<file path="src/rtl/mdsp_pkg.sv">
// rtl/mdsp_pkg.sv - shared mdsp core constants and sample type
package mdsp_pkg;

  // Native sample width of the mdsp datapath (x_i / x_o).
  localparam int c_mdsp_data_width = 24;

  typedef logic signed [c_mdsp_data_width-1:0] mdsp_sample_t;

endpackage

</file>
<file path="src/rtl/mdsp_x_feeder_if.sv">
// rtl/mdsp_x_feeder_if.sv - sample input stream and mdsp pull handshake bundle
//
// s_valid_i / s_data_i : free-running sample strobe and signed sample from acquisition
// x_req_i              : sample request from the mdsp core
// x_valid_o / x_o      : registered response strobe and signed sample to the core
// master modport: environment side (acquisition + core); slave modport: feeder.
interface mdsp_x_feeder_if
  import mdsp_pkg::*;
#(
  parameter int g_data_width = c_mdsp_data_width,
  parameter int g_in_width   = 16
) ();

  logic                           s_valid_i;
  logic signed [g_in_width-1:0]   s_data_i;
  logic                           x_req_i;
  logic                           x_valid_o;
  logic signed [g_data_width-1:0] x_o;

  modport master (
    output s_valid_i, s_data_i, x_req_i,
    input  x_valid_o, x_o
  );

  modport slave (
    input  s_valid_i, s_data_i, x_req_i,
    output x_valid_o, x_o
  );

endinterface

</file>
<file path="src/rtl/mdsp_sync_fifo.sv">
// rtl/mdsp_sync_fifo.sv - generic single-clock FIFO with registered read port
//
// clk, rst : clock, synchronous active-high reset
// push     : write request; accepted when not full, or when full with an accepted pop
// wr_data  : data written on an accepted push
// pop      : read request; accepted when not empty
// rd_data  : registered read port; loads the head on an accepted pop, else holds
// full, empty, count : occupancy status (count is 0..g_depth)
module mdsp_sync_fifo #(
  parameter int g_width = 24,
  parameter int g_depth = 16
) (
  input  logic                     clk,
  input  logic                     rst,
  input  logic                     push,
  input  logic [g_width-1:0]       wr_data,
  input  logic                     pop,
  output logic [g_width-1:0]       rd_data,
  output logic                     full,
  output logic                     empty,
  output logic [$clog2(g_depth):0] count
);

  localparam int c_aw = $clog2(g_depth);

  logic [g_width-1:0] mem [g_depth];
  logic [c_aw:0]      wr_ptr;
  logic [c_aw:0]      rd_ptr;
  logic               push_ok;
  logic               pop_ok;

  // Extra pointer MSB distinguishes full from empty when the index bits match.
  assign empty = (wr_ptr == rd_ptr);
  assign full  = (wr_ptr[c_aw] != rd_ptr[c_aw]) &&
                 (wr_ptr[c_aw-1:0] == rd_ptr[c_aw-1:0]);
  assign count = wr_ptr - rd_ptr;

  assign pop_ok  = pop && !empty;
  // When full, the simultaneous pop frees the head slot, which is exactly the
  // slot being written; the read below still sees the old head value.
  assign push_ok = push && (!full || pop_ok);

  always_ff @(posedge clk) begin
    if (push_ok && !rst) begin
      mem[wr_ptr[c_aw-1:0]] <= wr_data;
    end
  end

  always_ff @(posedge clk) begin
    if (rst) begin
      wr_ptr  <= '0;
      rd_ptr  <= '0;
      rd_data <= '0;
    end else begin
      if (push_ok) begin
        wr_ptr <= wr_ptr + (c_aw+1)'(1);
      end
      if (pop_ok) begin
        rd_ptr  <= rd_ptr + (c_aw+1)'(1);
        rd_data <= mem[rd_ptr[c_aw-1:0]];
      end
    end
  end

endmodule

</file>
<file path="src/rtl/mdsp_x_feeder.sv">
// rtl/mdsp_x_feeder.sv - buffered sample feeder for the mdsp core x input
//
// clk_i, rst_i : clock, synchronous active-high reset
// bus          : sample stream in, x_req/x_valid/x pull handshake out (slave side)
// clr_i        : clears both event counters and both sticky flags
// level_o      : FIFO occupancy
// ovf_cnt_o    : saturating count of samples dropped on a full FIFO
// unf_cnt_o    : saturating count of requests served from the hold value
// ovf_o, unf_o : sticky overflow / underrun flags
module mdsp_x_feeder
  import mdsp_pkg::*;
#(
  parameter int g_data_width = c_mdsp_data_width,
  parameter int g_in_width   = 16,
  parameter int g_fifo_depth = 16,
  parameter int g_cnt_width  = 16
) (
  input  logic                          clk_i,
  input  logic                          rst_i,
  mdsp_x_feeder_if.slave                bus,
  input  logic                          clr_i,
  output logic [$clog2(g_fifo_depth):0] level_o,
  output logic [g_cnt_width-1:0]        ovf_cnt_o,
  output logic [g_cnt_width-1:0]        unf_cnt_o,
  output logic                          ovf_o,
  output logic                          unf_o
);

  logic [g_data_width-1:0] wr_sample;
  logic [g_data_width-1:0] hold_q;
  logic                    fifo_full;
  logic                    fifo_empty;
  logic                    ovf_evt;
  logic                    unf_evt;

  assign wr_sample = g_data_width'($signed(bus.s_data_i));

  // The FIFO's registered read port doubles as the hold register: it only
  // changes on a real pop, so an underrun re-presents the last sample.
  mdsp_sync_fifo #(
    .g_width (g_data_width),
    .g_depth (g_fifo_depth)
  ) u_fifo (
    .clk     (clk_i),
    .rst     (rst_i),
    .push    (bus.s_valid_i),
    .wr_data (wr_sample),
    .pop     (bus.x_req_i),
    .rd_data (hold_q),
    .full    (fifo_full),
    .empty   (fifo_empty),
    .count   (level_o)
  );

  assign bus.x_o = hold_q;

  // A full FIFO is never empty, so a request in the same cycle always pops
  // and makes room; only a write without a request is dropped.
  assign ovf_evt = bus.s_valid_i && fifo_full && !bus.x_req_i;
  // Empty is the pre-write state: a same-cycle write does not bypass.
  assign unf_evt = bus.x_req_i && fifo_empty;

  always_ff @(posedge clk_i) begin
    if (rst_i) begin
      bus.x_valid_o <= 1'b0;
    end else begin
      bus.x_valid_o <= bus.x_req_i;
    end
  end

  always_ff @(posedge clk_i) begin
    if (rst_i || clr_i) begin
      ovf_cnt_o <= '0;
      unf_cnt_o <= '0;
      ovf_o     <= 1'b0;
      unf_o     <= 1'b0;
    end else begin
      if (ovf_evt) begin
        ovf_o <= 1'b1;
        if (ovf_cnt_o != '1) begin
          ovf_cnt_o <= ovf_cnt_o + g_cnt_width'(1);
        end
      end
      if (unf_evt) begin
        unf_o <= 1'b1;
        if (unf_cnt_o != '1) begin
          unf_cnt_o <= unf_cnt_o + g_cnt_width'(1);
        end
      end
    end
  end

endmodule

</file>
<file path="src/flat_wrapper.sv">
// flat-port wrapper written by rule: the top's interface ports become plain ports
module mdsp_x_feeder_flat import mdsp_pkg::*;
#(
  parameter int g_data_width = c_mdsp_data_width,
  parameter int g_in_width   = 16,
  parameter int g_fifo_depth = 16,
  parameter int g_cnt_width  = 16
)
  (clk_i, rst_i, clr_i, level_o, ovf_cnt_o, unf_cnt_o, ovf_o, unf_o, bus_s_valid_i, bus_s_data_i, bus_x_req_i, bus_x_valid_o, bus_x_o);
  mdsp_x_feeder_if #(.g_data_width(g_data_width), .g_in_width(g_in_width)) bus_i ();
  input  logic clk_i;
  input  logic rst_i;
  input  logic clr_i;
  output logic [$clog2(g_fifo_depth):0] level_o;
  output logic [g_cnt_width-1:0] ovf_cnt_o;
  output logic [g_cnt_width-1:0] unf_cnt_o;
  output logic ovf_o;
  output logic unf_o;
  input wire logic [$bits(bus_i.s_valid_i)-1:0] bus_s_valid_i;
  input wire logic [$bits(bus_i.s_data_i)-1:0] bus_s_data_i;
  input wire logic [$bits(bus_i.x_req_i)-1:0] bus_x_req_i;
  output wire logic [$bits(bus_i.x_valid_o)-1:0] bus_x_valid_o;
  output wire logic [$bits(bus_i.x_o)-1:0] bus_x_o;
  assign bus_i.s_valid_i = bus_s_valid_i;
  assign bus_i.s_data_i = bus_s_data_i;
  assign bus_i.x_req_i = bus_x_req_i;
  assign bus_x_valid_o = bus_i.x_valid_o;
  assign bus_x_o = bus_i.x_o;
  mdsp_x_feeder #(.g_data_width(g_data_width), .g_in_width(g_in_width), .g_fifo_depth(g_fifo_depth), .g_cnt_width(g_cnt_width)) u_core (.clk_i(clk_i), .rst_i(rst_i), .bus(bus_i), .clr_i(clr_i), .level_o(level_o), .ovf_cnt_o(ovf_cnt_o), .unf_cnt_o(unf_cnt_o), .ovf_o(ovf_o), .unf_o(unf_o));
endmodule
</file>
<file path="config.mk">
export PLATFORM = asap7
export DESIGN_NAME = mdsp_x_feeder_flat
export DESIGN_NICKNAME = d
export VERILOG_FILES = /design/src/rtl/mdsp_pkg.sv /design/src/rtl/mdsp_x_feeder_if.sv /design/src/rtl/mdsp_sync_fifo.sv /design/src/rtl/mdsp_x_feeder.sv /design/src/flat_wrapper.sv
export SDC_FILE = /design/constraint.sdc
export NUM_CORES = 1
export LEC_CHECK = 0
export BUFFER_PORTS_ARGS = -buffer_cell BUFx2_ASAP7_75t_R
export CAP_MARGIN = 10
export CORE_ASPECT_RATIO = 0.75
export CORE_MARGIN = 1
export CORE_UTILIZATION = 55
export CORNER = BC
export DETAILED_ROUTE_END_ITERATION = 10
export PLACE_DENSITY = 0.84
export SLEW_MARGIN = 20
export SYNTH_ARGS = -nofsm -noshare
export SYNTH_HDL_FRONTEND = slang
export SYNTH_SLANG_ARGS = --single-unit
export TNS_END_PERCENT = 100
</file>
<file path="constraint.sdc">
# times in ps, capacitances in fF
create_clock -name clk_i -period 295 [get_ports clk_i]
set_clock_uncertainty 15 [all_clocks]
set_input_delay 14.75 -clock clk_i [delete_from_list [all_inputs] [get_ports clk_i]]
set_output_delay 14.75 -clock clk_i [all_outputs]
set_load 1 [all_outputs]
</file>
# After elaboration in Yosys (flattened, before gate mapping)
# Memories as Yosys holds them, arrays and structs flattened. A register that Yosys moved wholly into a read port is not among the register bits.
# Cells that the tools add are included.
# Widths: inputs -> output; s select.
[totals]
ff_bits = 45
ram_bits = 384
input_bits = 21
out_inout_bits = 64
word_cells = 35
n_memories = 1
[op_classes]
n_addsub = 5
n_eq_ne = 5
n_mux = 2
n_reduce_logical = 15
[memory_table]
columns = ["memory", "depth", "width", "rd", "rd_ports_with_merged_regs", "wr", "line_no", "text"]
rows = [
  ["u_core.u_fifo.mem", 16, 24, 1, 1, 1, "mdsp_sync_fifo.sv:26", "logic [g_width-1:0] mem [g_depth];"],
]
[op_table]
columns = ["operator", "count"]
rows = [
  ["$add 16x1->16 const B", 2],
  ["$ne 16x16->1 const B", 2],
  ["$add 5x1->5 const B", 2],
  ["$logic_and 1x1->1", 7],
  ["$eq 5x5->1", 1],
  ["$sub 5x5->5", 1],
  ["$eq 4x4->1", 1],
  ["$logic_not 1->1", 4],
  ["$reduce_and 2->1", 2],
  ["$logic_or 1x1->1", 2],
  ["$mux 1", 2],
  ["$ne 1x1->1", 1],
]

# Logic depth before layout (Yosys ltp)
[logic_depth]
word_depth = 8
ltp_mapped = 8
ltp_nobuf = 6

# Modules after synthesis
# From an unflattened synthesis, not the netlist that was laid out.
[unflattened]
hier_cells = 2444
hier_area_um2 = 314.068
[modules_own_cells]
columns = ["mod", "instances", "cells_per_inst", "area_per_inst_um2", "seq_area_each_um2"]
rows = [
  ["mdsp_sync_fifo", 1, 2229, 286.220, 121.889],
  ["mdsp_x_feeder", 1, 215, 27.848, 10.206],
]

# Worst setup path after synthesis
# No wires, ideal clock.
[synth_path]
path_kind = "register -> output"
startpoint = "reg u_core.u_fifo.rd_ptr[0]"
endpoint = "out level_o[4]"
arrival_ps = 214.5
t_required_ps = 265.2
path_slack_ps = 50.7
stages_incl_launch_ff = 9
n_path_buf = 2
path_cell_list = "DFFHQNx1 > BUFx2 > INVx1 > BUFx2 > NAND2x1 > MAJx2 > MAJx2 > FAx1 > XNOR2x2"
[synth_between]
elab_chain_cells = 1
[synth_lines]
columns = ["element", "line_no", "text"]
rows = [
  ["start: declaration", "mdsp_sync_fifo.sv:28", "logic [c_aw:0] rd_ptr;"],
  ["start signal: assignment", "mdsp_sync_fifo.sv:59", "rd_ptr <= rd_ptr + (c_aw+1)'(1);"],
  ["$sub 5x5->5", "mdsp_sync_fifo.sv:36", "assign count = wr_ptr - rd_ptr;"],
  ["end: declaration", "flat_wrapper.sv:14", "output logic [$clog2(g_fifo_depth):0] level_o;"],
]
# Every way passes these cells.

# Worst setup path in the final report
[layout_path]
startpoint = "reg u_core.u_fifo.wr_ptr[1]"
endpoint = "out level_o[4]"
[layout_between]
elab_chain_cells = 1
[layout_lines]
columns = ["element", "line_no", "text"]
rows = [
  ["start: declaration", "mdsp_sync_fifo.sv:27", "logic [c_aw:0] wr_ptr;"],
  ["start signal: assignment", "mdsp_sync_fifo.sv:56", "wr_ptr <= wr_ptr + (c_aw+1)'(1);"],
  ["$sub 5x5->5", "mdsp_sync_fifo.sv:36", ""],
]
# Every way passes these cells.

==> out/qor.yml <==
dieHeight_um: 19.36
via_per_inst: 7.994
vias: 15733
syn2layout_area_growth_pct: 7.951
path_clk_slew_ps: 15
leakage_nw: 161.3
endpoint_kind: "output port"
route.detailed.drc: 0
ys.flop_type: "DFFHQNx1"
tns_ps: 0
grt_overflow: 0
grt_first_pass_wirelength_um: 7343
layout_min_cycle_time_ps: 285.6
detail_route.wl_per_cell_um: 2.434
yosysWarnings: 1
p_clk_share_pct: 27.2
pin_count: 85
h-tree-depth: 1
crit_top_cell: "MAJx2"
placedCellCount: 1854
clock_latency_ps: 67
num_rows: 63
p_seq_share_pct: 49.0
run_status: "complete, no violations"
antenna_left: 0
die_area_um2: 486.7
worstPathBufferInverterCount: 3
synth_compound_area_share_pct: 24.43
slew_headroom_pct: 61.19
fmax_mhz: 3502
async_flop_share_pct: 0
syn_nets: 1758
drtIter0Drc: 353
post-route-period-util_pct: 96.81
final_nets: 1857
hold_violations: 0
core_area_um2: 393.1
synthCells: 1735
final.fill_count: 1852
syn_area_per_cell_um2: 0.1274
port_buffers: 84
cap_violations: 0
p_comb_share_pct: 23.8
insertedDiodeCount: 0
hold_class: "in -> reg"
routabilityCongestion: 0.5940
p_sw_mw: 1.142
place_ws_ps: 39.07
worstPathCellList: "BUFx3, INVx1, MAJx2, MAJx2, FAx1, XNOR2x2, BUFx2"
cts_root_buffer: "BUFx8"
ctsLongestPathBuffers: 3
worstPathRequired_ps: 265
hold-worst-slack_ps: 0.8457
crit_type: "reg -> out"
dp_hpwl_um: 3092
vdd_drop_max_v: 0.007553
cts_tree: "built"
wl_um: 4790
drive_gt1_share_pct: 37.13
grt_max_degree: 48
clock_sinks: 317
utilization_pct: 60.67
total_power_mw: 4.163
ys_seq_area_share_pct: 41.83
cts_made_buffers: 16
synth_cell_types: 37
grt_pass1_vias: 13844
p_sw_share_pct: 27.44
grt_setup_unrepaired: "no"
crit_family: "adder cells"
critPathArrivalTime_ps: 256
path_max_fanout: 6
final_max_slew_viol_count: 0
start_util_pct: 56.20
final_cell_area_um2: 238.5
synth-seq-cells: 317
synthAdderAreaFrac_pct: 0.3035
synth_xor_area_share_pct: 1.260
fin_ws_ps: 9.410
p_per_area_nw_per_um2: 17450
yosys.area_share.simple_pct: 23.41
placed_cell_area_um2: 225.6
critPathLaunchType: "flip-flop"
finalSetupViolations: 0
slowest_delay_ps: 44
cpMaxStageDelayCell: "DFFHQNx1"
synth_comb_area_leader: "compound AO/OA/AOI/OAI gates"
synth.cell_area_um2: 221.0
tightest_slew_ps: 124.2
grt_use_total_pct: 11.65
die_w_um: 25.14
layoutNonFillerInstCount: 1968
p_int_mw: 3.021
drtPass1Iterations: 4
layout make-up:
type | instances | area (µm²) | share of cell area [%]
timing repair buffer | 229 | 18.97 | 7.952
sequential | 317 | 92.47 | 38.77
multi-input combinational | 1087 | 109.2 | 45.76
tap | 126 | 3.674 | 1.540
inverter | 183 | 8.019 | 3.362
clock buffer | 25 | 6.124 | 2.567
clock inverter | 1 | 0.1166 | 0.04890
final timing paths:
kind	startpoint	endpoint	slack [ps]	cells past startpoint
hold reg to reg	u_core.unf_cnt_o[15]	u_core.unf_cnt_o[15]	23	1
hold / removal	bus_s_data_i[13]	u_core.u_fifo.mem[15][13]	0.8	5
setup reg to reg	u_core.u_fifo.rd_ptr[0]	u_core.u_fifo.mem[5][6]	13	9
setup / recovery	u_core.u_fifo.wr_ptr[1]	level_o[4]	9	7
synthesized netlist by cell type (17+ instances only):
master,count,area share [%]
AND2x2,51,2.0
AND3x1,51,2.0
AO21x1,87,3.4
AOI221x1,17,1.6
BUFx2,117,3.9
BUFx3,28,1.1
DFFHQNx1,317,42
INVx1,183,3.6
NAND2x1,330,13
NOR2x1,28,1.1
OA211x2,113,6.0
OA21x2,214,9.9
OR3x1,63,2.5
metal layers:
| layer | up-vias | GRT usage, % | wire [µm] | part of all wire, % |
|---|---|---|---|---|
| M5 | 4 | 1.214 | 85 | 1.8 |
| M7 | - | 0 | 0 | 0 |
| M3 | 1140 | 22.68 | 2208 | 46 |
| M6 | 0 | 0 | 3 | 0.063 |
| M4 | 104 | 3.101 | 725 | 15 |
| M2 | 8520 | 29.59 | 1767 | 37 |
| M1 | 5965 | - | - | - |
worst reg2reg max path: cells and delay by family, from the launching register on:
family                    cells  stage delay (ps)
AOI/OAI and AO/OA             2               61
xor gates and xnor gates      1               19
buffers and inverters         4               84
DFF                           1               51
and+or+nand+nor               2               48
cells by family after synthesis:
| group | Yosys count |
|---|---|
| compound gates | 490 |
| xor+xnor | 17 |
| fa+ha+maj | 4 |
| buf+inv | 331 |
| flops | 317 |
| simple gates | 576 |
registers in the layout, indices dropped and copies added (netlist names):
| register | cells |
|---|---|
| u_core.u_fifo.mem | 256 |
| u_core.ovf_cnt_o | 16 |
| u_core.u_fifo.rd_data | 16 |
| u_core.unf_cnt_o | 16 |
| u_core.u_fifo.rd_ptr | 5 |
| u_core.u_fifo.wr_ptr | 5 |
| u_core.bus.x_valid_o | 1 |
| u_core.ovf_o | 1 |
| u_core.unf_o | 1 |
power by group through the flow:
stage | sequential (mW) | clock [mW] | combinational (mW)
4_1_cts | 2.04 | 1.13 | 0.981
5_1_grt | 2.05 | 1.17 | 1.03
3_5_place_dp | 2.09 | 0 | 0.939
6_report | 2.04 | 1.13 | 0.992
2_1_floorplan | 2.07 | 0 | 0.838
3_3_place_gp | 2.09 | 0 | 0.929
cells in the final DEF, fill, tap and decap left out, types with 2 or more instances in the layout:
master / netlist / routed
AOI211x1: 4 / 4
NAND2x1: 330 / 330
BUFx4f: 2 / 2
OR4x1: 16 / 16
NOR3x1: 2 / 2
BUFx6f: 1 / 20
BUFx16f: 0 / 14
OR5x1: 10 / 10
AND4x1: 6 / 6
BUFx12: 0 / 3
XNOR2x1: 4 / 4
BUFx3: 28 / 38
AND3x1: 51 / 51
AO21x1: 87 / 87
AOI21x1: 8 / 8
XNOR2x2: 13 / 13
NOR2x1: 28 / 28
MAJx2: 2 / 2
AND2x2: 51 / 51
OR3x1: 63 / 63
OR2x2: 9 / 9
BUFx2: 117 / 172
INVx1: 183 / 182
FAx1: 2 / 2
NAND3x1: 2 / 2
OAI21x1: 8 / 8
AOI221x1: 17 / 17
AO32x1: 16 / 16
DFFHQNx1: 317 / 316
OA211x2: 113 / 113
BUFx8: 0 / 3
AND5x1: 5 / 5
AO21x2: 14 / 14
OA21x2: 214 / 214
AO211x2: 7 / 7
repair_timing:
item / in CTS / in global routing
hold buffers: 83 / 1
setup endpoints to repair: 2 / 2
cloned: 1 / 0
hold endpoints to repair: 290 / 2
setup buffers: 1 / 2
pin swaps: 0 / 1
gates resized for setup: 3 / 1
Power figures use the tool's default switching activity.
